### src/rtl/store_buffer_if.sv
// store_buffer_if: store request, load probe and RAM drain signals of the store buffer
interface store_buffer_if #(
    parameter int DEPTH = 4,
    parameter int AW = 8,
    parameter int DW = 8
);
    localparam int CW = $clog2(DEPTH) + 1;
    logic st_valid;
    logic [AW-1:0] st_addr;
    logic [DW-1:0] st_data;
    logic st_ready;
    logic ld_active;
    logic [AW-1:0] ld_addr;
    logic ld_hit;
    logic [DW-1:0] ld_fwd_data;
    logic ram_we;
    logic [AW-1:0] ram_addr;
    logic [DW-1:0] ram_wdata;
    logic [CW-1:0] count;
    logic empty;
    logic full;
    modport master (
        output st_valid, st_addr, st_data, ld_active, ld_addr,
        input st_ready, ld_hit, ld_fwd_data, ram_we, ram_addr, ram_wdata, count, empty, full
    );
    modport slave (
        input st_valid, st_addr, st_data, ld_active, ld_addr,
        output st_ready, ld_hit, ld_fwd_data, ram_we, ram_addr, ram_wdata, count, empty, full
    );
endinterface

### src/rtl/store_buffer.sv
// store_buffer: in-order store queue draining into the data RAM when no load uses the port; STORE_BUFFER_FWD_EN enables youngest-match load forwarding
module store_buffer #(
    parameter int DEPTH = 4,
    parameter int AW = 8,
    parameter int DW = 8
) (
    input logic clk,
    input logic rst,
    store_buffer_if.slave bus
);
    localparam int PW = $clog2(DEPTH);
    logic [AW-1:0] addr_q [DEPTH];
    logic [DW-1:0] data_q [DEPTH];
    logic [DEPTH-1:0] valid_q;
    logic [DEPTH-1:0] match;
    logic [PW-1:0] head, tail;
    logic [PW:0] cnt;
    logic push, pop;
    assign bus.full = cnt == (PW+1)'(DEPTH);
    assign bus.empty = cnt == '0;
    assign bus.count = cnt;
    assign bus.st_ready = !bus.full;
    assign push = bus.st_valid && bus.st_ready;
    assign pop = bus.ram_we;
    assign bus.ram_we = !bus.empty && !bus.ld_active;
    assign bus.ram_addr = addr_q[head];
    assign bus.ram_wdata = data_q[head];
    assign bus.ld_hit = bus.ld_active && |match;
    // entry payload needs no reset; only valid bits gate its use
    always_ff @(posedge clk) begin
        if (push) begin
            addr_q[tail] <= bus.st_addr;
            data_q[tail] <= bus.st_data;
        end
    end
    // pointers, occupancy and valid bits; reset drops every pending store
    always_ff @(posedge clk) begin
        if (rst) begin
            head <= '0;
            tail <= '0;
            cnt <= '0;
            valid_q <= '0;
        end else begin
            if (push) begin
                valid_q[tail] <= 1'b1;
                tail <= tail + 1'b1;
            end
            if (pop) begin
                valid_q[head] <= 1'b0;
                head <= head + 1'b1;
            end
            cnt <= cnt + (PW+1)'(push) - (PW+1)'(pop);
        end
    end
    // per-entry address compare against the load; same-cycle push is not yet valid
    always_comb begin
        match = '0;
        for (int i = 0; i < DEPTH; i++)
            match[i] = valid_q[i] && addr_q[i] == bus.ld_addr;
    end
`ifdef STORE_BUFFER_FWD_EN
    logic [DW-1:0] fwd;
    assign bus.ld_fwd_data = fwd;
    // walk oldest to youngest so the last match seen is the youngest store
    always_comb begin
        fwd = '0;
        for (int j = 0; j < DEPTH; j++)
            if (bus.ld_active && match[head + PW'(j)])
                fwd = data_q[head + PW'(j)];
    end
`else
    assign bus.ld_fwd_data = '0;
`endif
endmodule

### src/flat_wrapper.sv
// flat-port wrapper written by rule: the top's interface ports become plain ports
module store_buffer_flat 
#(
    parameter int DEPTH = 4,
    parameter int AW = 8,
    parameter int DW = 8
)
  (clk, rst, bus_st_valid, bus_st_addr, bus_st_data, bus_ld_active, bus_ld_addr, bus_st_ready, bus_ld_hit, bus_ld_fwd_data, bus_ram_we, bus_ram_addr, bus_ram_wdata, bus_count, bus_empty, bus_full);
  store_buffer_if #(.DEPTH(DEPTH), .AW(AW), .DW(DW)) bus_i ();
  input logic clk;
  input logic rst;
  input wire logic [$bits(bus_i.st_valid)-1:0] bus_st_valid;
  input wire logic [$bits(bus_i.st_addr)-1:0] bus_st_addr;
  input wire logic [$bits(bus_i.st_data)-1:0] bus_st_data;
  input wire logic [$bits(bus_i.ld_active)-1:0] bus_ld_active;
  input wire logic [$bits(bus_i.ld_addr)-1:0] bus_ld_addr;
  output wire logic [$bits(bus_i.st_ready)-1:0] bus_st_ready;
  output wire logic [$bits(bus_i.ld_hit)-1:0] bus_ld_hit;
  output wire logic [$bits(bus_i.ld_fwd_data)-1:0] bus_ld_fwd_data;
  output wire logic [$bits(bus_i.ram_we)-1:0] bus_ram_we;
  output wire logic [$bits(bus_i.ram_addr)-1:0] bus_ram_addr;
  output wire logic [$bits(bus_i.ram_wdata)-1:0] bus_ram_wdata;
  output wire logic [$bits(bus_i.count)-1:0] bus_count;
  output wire logic [$bits(bus_i.empty)-1:0] bus_empty;
  output wire logic [$bits(bus_i.full)-1:0] bus_full;
  assign bus_i.st_valid = bus_st_valid;
  assign bus_i.st_addr = bus_st_addr;
  assign bus_i.st_data = bus_st_data;
  assign bus_i.ld_active = bus_ld_active;
  assign bus_i.ld_addr = bus_ld_addr;
  assign bus_st_ready = bus_i.st_ready;
  assign bus_ld_hit = bus_i.ld_hit;
  assign bus_ld_fwd_data = bus_i.ld_fwd_data;
  assign bus_ram_we = bus_i.ram_we;
  assign bus_ram_addr = bus_i.ram_addr;
  assign bus_ram_wdata = bus_i.ram_wdata;
  assign bus_count = bus_i.count;
  assign bus_empty = bus_i.empty;
  assign bus_full = bus_i.full;
  store_buffer #(.DEPTH(DEPTH), .AW(AW), .DW(DW)) u_core (.clk(clk), .rst(rst), .bus(bus_i));
endmodule
### config.mk
export PLATFORM = asap7
export DESIGN_NAME = store_buffer_flat
export DESIGN_NICKNAME = d
export VERILOG_FILES = /design/src/rtl/store_buffer_if.sv /design/src/rtl/store_buffer.sv /design/src/flat_wrapper.sv
export SDC_FILE = /design/constraint.sdc
export NUM_CORES = 1
export LEC_CHECK = 0
export ABC_AREA = 1
export BUFFER_PORTS_ARGS = -buffer_cell BUFx4_ASAP7_75t_R
export CAP_MARGIN = 20
export CORE_AREA = 2.5 2.5 17.9 18.1
export CORNER = TC
export DETAILED_ROUTE_END_ITERATION = 7
export DIE_AREA = 0 0 20.4 20.6
export MAX_ROUTING_LAYER = M5
export PLACE_DENSITY = 0.51
export SLEW_MARGIN = 10
export SYNTH_ARGS = -nofsm -noshare
export SYNTH_HDL_FRONTEND = slang
export SYNTH_SLANG_ARGS = --single-unit
### constraint.sdc
# times in ps, capacitances in fF
create_clock -name clk -period 250 [get_ports clk]
set_input_delay 12.5 -clock clk [delete_from_list [all_inputs] [get_ports clk]]
set_output_delay 12.5 -clock clk [all_outputs]
set_load 1 [all_outputs]
==> summary.txt, run 1 <==
Synth
  – Syn avg cell area: 0.130 um^2
  – Synth Cell Area: just under 60 um^2
  – Cells after Synth: 449
  – Largest cells by area after synthesis: DFFHQNx1 38%, NAND2x1 14%, OA21x2 11%, AO21x1 11%, XOR2x2 5.5%
  – Post-synth top area share: around two fifths
  – Unique masters post-synth: 30
  – Sequential-to-total area share from yosys stat: 38.4%
  – Yosys reg bits: 77
  – Yosys Warn Count: 1
  – Largest area contributor in the netlist: DFFHQNx1

Routing
  – Total iterations of the first detailed-routing run: 4
  – Vias per cell: between 6 and 7
  – WL/cell: 2.16 um
  – Antenna viol nets, final: 0
  – DRC viols: 0
  – DR vias: 4,182
  – Final wirelength: 1480 um
  – Initial DRC Count: 50

STA
  – Tightest Pin Transition: slightly below 70 ps
  – Final Setup Violations: 62
  – Worst hold margin: 13.7 ps
  – Final Max Tran Viols: 0
  – RSZ-0062 raised after global routing: yes
  – Fin. Hold Viols: 0
  – Minimum clock period: 273 ps
  – Crit share post-route: 109%
  – Clk_skew: 4.30 ps
  – FMAX: between 3000 and 4000 MHz
  – Rel. slew slack: 78.8%
  – Setup WS post-layout: -22.9 ps

Clock tree
  – Worst skew pair latency: 64 ps
  – Clk buf depth: 2
  – H-tree levels: 3
  – TritonCTS clock tree: done
  – Clock root buffer: BUFx4
  – Clock Sinks: 77
  – Clock transition at path regs: 24 ps
  – Total CTS buffers: 9

Power and ir drop
  – Switching pwr: 0.000700 W
  – Lkg Pwr: 68.4 nW
  – Pwr per Cell Area: 27,600 nW/um^2
  – Clock share of power: about 12%
  – Switching share of total power: 33.2%
  – VDD IR-drop max: 5.17 mV
  – Pint: 0.00140 W
  – Logic gate share of total power: roughly 50%
  – Sequential Power Share: 38.8%

Setup path
  – Reg2reg path depth: 8
  – CP Launch Type: flip-flop
  – Crit path kind: flip-flop to output port
  – CP endpoint kind: output port
  – Required @ worst endpoint: roughly 240 ps
  – Reg-to-reg startpoint: u_core.bus.count[2]$_SDFF_PP0_
  – CP Max Fanout: 32
  – WP data arrival: 260 ps

Layout
  – Fin nets: approximately 600
  – Storage cell area: 22.5 um^2
  – Area Overhead vs Synth: 30.4%
  – Final Cell Area: 76.2 um^2
  – Fillers: about 1,100
  – Antenna Cells: 0
  – Area of the multi-input gates: about 34 um^2
  – Share of layout cells above drive strength 1: 51.0%

Placement
  – Placed cell area: 67.5 um^2
  – DPL Wire Length: 1020 um
  – Port Buffers: 51
  – GPL Wtd Cong: 0.560

Die
  – Row count: 57
  – Initial core utilization: 24.8%
  – Die Height: 20.6 um
  – Die area: around 420 um^2
  – Die W: 20.4 um
  – Ports: 60
  – Core Region: ~240 um^2

Global routing
  – First-pass GRT wire length: between 2000 and 2500 um
  – Number of global-route vias before repair: 4,062
  – GRT overflow: 0
  – All-Layer GR Usage: 5.46%
  – Largest net degree at the start of global routing: 33

Run status
  – Outcome: finished with violations
  – Failing checks: negative setup slack

Min path
  – Hold Crit Class: primary input to flip-flop
  – Min-Delay Path Depth: 4
  – Hold path start: bus_st_addr[4]

Job
  – MaxCap Viol Count: 0
## power by group through the flow
stage               clock [W]  sequential, W  combinational [W]
floorplan                   0       0.000816           0.000716
global placement            0       0.000830           0.000925
detailed placement          0       0.000832           0.000929
CTS                  0.000248       0.000802            0.00103
global route         0.000259       0.000828            0.00110
finish               0.000243       0.000816            0.00105
## kinds of logic (layout without fill, tap and decap cells)
logic type               Yosys count  count (layout)  share of synthesized area (%)
XOR/XNOR                          23              23                           6.31
AND/OR/NAND/NOR                  136             136                           22.1
AO/OA/AOI/OAI                    150             150                           25.5
other                              1               8                         0.0748
buffers and inverters             61             177                           7.26
flip-flops                        77              77                           38.4
adder cells (fa/ha/maj)            1               1                          0.349
## cell usage after synthesis, drive strengths merged
cell    instances
AND3            6
INV            27
NAND2          95
AND2            5
DFFHQN         77
FA              1
NOR2           19
OAI21           2
XNOR2           3
AO21           71
XOR2           20
OR3             2
AOI22           5
AOI221          1
OA21           63
TIELO           1
AOI21           5
NAND3           5
OA22            1
AOI211          2
NOR3            3
BUF            34
OR2             1
## registers in the layout, indices dropped and copies added, names as in the netlist, named ones only
name / flops
u_core.data_q: 32
u_core.valid_q: 4
u_core.addr_q: 32
u_core.tail: 2
u_core.bus.count: 3
u_core.head: 2
## layout make-up
cell class,instances,area share [%]
flip-flops and latches,77,29.5
clock inverters,2,0.229
clock buffers,13,1.99
repair buffers,135,17.4
inverters,27,1.70
multi-input cells,310,44.4
tie cells,8,0.459
well taps,114,4.36
## stage by stage
step | TNS [ps] | setup WS, ps | power, W | util (%) | cells
finish | -508 | -22.9 | 0.00210 | 32.3 | 686
global route | -1088 | -37.8 | 0.00219 | 32.3 | 686
CTS | -437 | -28.7 | 0.00208 | 31.6 | 682
detailed placement | -34.8 | -5.97 | 0.00176 | 28.6 | 608
global placement | 0 | 0.554 | 0.00175 | 28.6 | 608
floorplan | -471 | -28.2 | 0.00153 | - | 456
## timing repair
item	4_1_cts	5_1_grt
setup buffers	19	0
gates resized for setup	21	26
endpoints found under the hold margin	72	0
hold buffers	36	0
cloned	4	4
pin swaps	14	3
endpoints found under the setup margin	37	71
## cell usage in the layout (no fill, tap or decap), types with 3 or more instances in the layout
| cell | Yosys | routed |
|---|---|---|
| NAND3x1 | 5 | 5 |
| BUFx3 | 6 | 27 |
| XNOR2x2 | 3 | 3 |
| AOI21x1 | 5 | 5 |
| BUFx10 | 0 | 4 |
| BUFx4f | 1 | 6 |
| OA21x2 | 63 | 63 |
| AND2x2 | 5 | 5 |
| TIELOx1 | 1 | 8 |
| NOR2x1 | 16 | 14 |
| AOI22x1 | 5 | 5 |
| BUFx6f | 5 | 11 |
| AND3x1 | 5 | 5 |
| NOR2x2 | 3 | 5 |
| AO21x1 | 71 | 71 |
| NAND2x2 | 3 | 37 |
| XOR2x2 | 20 | 20 |
| INVx1 | 25 | 23 |
| NAND2x1 | 92 | 58 |
| BUFx4 | 0 | 56 |
| DFFHQNx1 | 77 | 76 |
| NOR3x1 | 3 | 3 |
| BUFx2 | 22 | 42 |
## metal layers
| metal | routed length [um] | GRT usage [%] |
|---|---|---|
| M5 | 40 | 1.04 |
| M4 | 146 | 2.36 |
| M2 | 595 | 9.07 |
| M6 | 0 | - |
| M7 | 0 | - |
| M3 | 698 | 8.03 |
## critical path: stages (launching register included)
cell and delay (ps):
DFFHQNx1 64, BUFx10 40, AO21x1 25, AO21x1 23, NAND2x1 15, BUFx4 26
## worst paths after layout
kind	end	slack, ps
max reg2reg	u_core.bus.count[1]$_SDFF_PP0_	-10
min	u_core.addr_q[1][4]$_DFFE_PP_	14
max	bus_ram_addr[3]	-23
min reg2reg	u_core.valid_q[2]$_SDFF_PP0_	61
Note: power is estimated with default switching activity, not from simulation.
==> run 2, diff against run 1 <==
--- a/config.mk
+++ b/config.mk
@@ -14,6 +14,7 @@
 export DIE_AREA = 0 0 20.4 20.6
 export MAX_ROUTING_LAYER = M5
 export PLACE_DENSITY = 0.51
+export SKIP_LAST_GASP = 1
 export SLEW_MARGIN = 10
 export SYNTH_ARGS = -nofsm -noshare
 export SYNTH_HDL_FRONTEND = slang
==> summary.txt, run 2 (same netlist as run 1, synthesis figures left out) <==
Run status
  – Outcome: finished with violations
  – Failing checks: negative setup slack

Global routing
  – All-Layer GR Usage: 5.46%
  – Number of global-route vias before repair: 4,057
  – Largest net degree at the start of global routing: 33
  – GRT overflow: 0
  – First-pass GRT wire length: 2230 um

Power and ir drop
  – VDD IR-drop max: 5.13 mV
  – Final total power: around 0.0021 W
  – Lkg Pwr: 68.5 nW
  – Pwr per Cell Area: between 20,000 and 30,000 nW/um^2

STA
  – Tightest Pin Transition: 67.8 ps
  – RSZ-0062 raised after global routing: yes
  – Clk_skew: around 4.2 ps
  – Fin. Hold Viols: 0
  – Final Max Tran Viols: 0
  – Minimum clock period: 278 ps
  – Crit share post-route: 111%
  – Rel. slew slack: 78.8%
  – Final Setup Violations: 61
  – FMAX: ~3600 MHz
  – Setup WS post-layout: -28.0 ps

Min path
  – Min-Delay Path Depth: 4
  – Hold path start: bus_st_addr[4]
  – WHS Endpoint: u_core.addr_q[1][4]$_DFFE_PP_
  – Hold Crit Class: primary input to flip-flop

Die
  – Die area: ~420 um^2
  – Die Height: slightly above 20 um
  – Die W: about 20 um
  – Core Region: 236 um^2
  – Row count: 57
  – Ports: 60
  – Initial core utilization: 24.8%

Setup path
  – Required @ worst endpoint: around 240 ps
  – CP endpoint kind: output port
  – Reg-to-reg startpoint: u_core.bus.count[2]$_SDFF_PP0_
  – R2R Setup Slk: -10 ps
  – Worst r2r dst: u_core.bus.count[1]$_SDFF_PP0_
  – WP data arrival: 265 ps
  – CP Max Fanout: 15
  – CP Launch Type: flip-flop
  – Crit path kind: flip-flop to output port
  – Reg2reg path depth: 8

Clock tree
  – Clock root buffer: BUFx4
  – Clock Sinks: 77
  – Clk buf depth: 2
  – Worst skew pair latency: 64 ps
  – Total CTS buffers: 9
  – TritonCTS clock tree: done
  – Clock transition at path regs: 24 ps
  – H-tree levels: 3

Routing
  – DR vias: 4,228
  – Antenna viol nets, final: 0
  – Initial DRC Count: 65
  – Vias per cell: 6.15
  – WL/cell: approximately 2.2 um
  – Total iterations of the first detailed-routing run: 4
  – DRC viols: 0
  – Final wirelength: 1500 um

Placement
  – GPL Wtd Cong: around 0.56
  – DPL Wire Length: 1020 um
  – Placed cell count: about 610
  – Port Buffers: between 50 and 60

Layout
  – Share of layout cells above drive strength 1: 51.3%
  – Most frequent cells in the layout: 76 x DFFHQNx1, 71 x AO21x1, 63 x OA21x2
  – Biggest regs: u_core.addr_q x32, u_core.data_q x32, u_core.valid_q x4
  – Fin nets: between 500 and 600
  – Antenna Cells: 0
  – Utilization after layout: 32.4%
  – Area Overhead vs Synth: 30.6%
  – Finished Layout Cells: 687
  – Fillers: 1,111
  – Commonest non-fill, non-tap cell in the layout: DFFHQNx1

Job
  – MaxCap Viol Count: 0
-- run 2: cell count changes in the layout (fill, tap and decap cells not counted) --
cell | previous run | this run
BUFx2 | 42 | 43
BUFx4 | 56 | 57
BUFx4f | 6 | 5
NAND2x1 | 58 | 57
NAND2x2 | 37 | 38
-- run 2: worst max path at each step --
stage | from | end | depth (start not counted)
floorplan | u_core.bus.count[1]$_SDFF_PP0_ | u_core.bus.count[2]$_SDFF_PP0_ | 9
global placement | u_core.bus.count[1]$_SDFF_PP0_ | u_core.addr_q[3][5]$_DFFE_PP_ | 6
detailed placement | u_core.bus.count[1]$_SDFF_PP0_ | u_core.bus.count[2]$_SDFF_PP0_ | 9
CTS | flip-flop | bus_ram_wdata[7] | 5
global route | flip-flop | bus_ram_addr[1] | 6
finish | flip-flop | bus_ram_addr[3] | 6
-- run 2: timing repair --
item                       CTS  global route
hold endpoints to repair    72             0
gates cloned                 4             5
hold buffers                36             0
pin swaps                   13             2
gates resized for setup     20            27
setup buffers               19             0
setup endpoints to repair   37            71
-- run 2: cell type report --
| type | count | area [um^2] | share of cell area (%) |
|---|---|---|---|
| Clock buffer | 13 | 1.52 | 1.99 |
| Clock inverter | 2 | 0.175 | 0.229 |
| Inverter | 27 | 1.30 | 1.70 |
| Multi-Input combinational cell | 310 | 33.9 | 44.4 |
| Sequential cell | 77 | 22.5 | 29.4 |
| Tap cell | 114 | 3.32 | 4.35 |
| Tie cell | 8 | 0.350 | 0.458 |
| Timing Repair Buffer | 136 | 13.3 | 17.5 |
-- run 2: critical path, cell delays in order (launching register included) --
cell      delay [ps]
DFFHQNx1          65
INVx2             18
BUFx6f            26
AO21x1            25
AO21x1            24
NAND2x1           13
BUFx4             26
-- run 2: power by group --
group          internal (W)  total, W  switching (W)
registers          0.000657  0.000817       0.000160
logic              0.000635   0.00105       0.000413
clock network      0.000113  0.000243       0.000129
total               0.00141   0.00211       0.000702
-- run 2: metrics by stage --
stage                     hold slack (ps)  setup TNS, ps  area [um^2]  setup slack (ps)
final                                13.7           -573         76.4             -28.0
after global routing                 9.71          -1150         76.4             -42.7
after CTS                            11.1           -442         74.5             -28.9
after detailed placement             34.0          -34.8         67.5             -5.97
after global placement               33.7              0         67.5             0.554
after floorplan                      23.3           -471         60.0             -28.2
-- run 2: layer usage --
| layer | up-vias | part of all wire, % | GRT usage (%) | wire (um) |
|---|---|---|---|---|
| M1 | 1693 | - | - | - |
| M2 | 2324 | 40 | 9.03 | 602 |
| M3 | 173 | 47 | 8.04 | 706 |
| M4 | 38 | 9.9 | 2.36 | 148 |
| M5 | 0 | 2.7 | 1.04 | 40 |
| M6 | 0 | 0 | - | 0 |
| M7 | - | 0 | - | 0 |
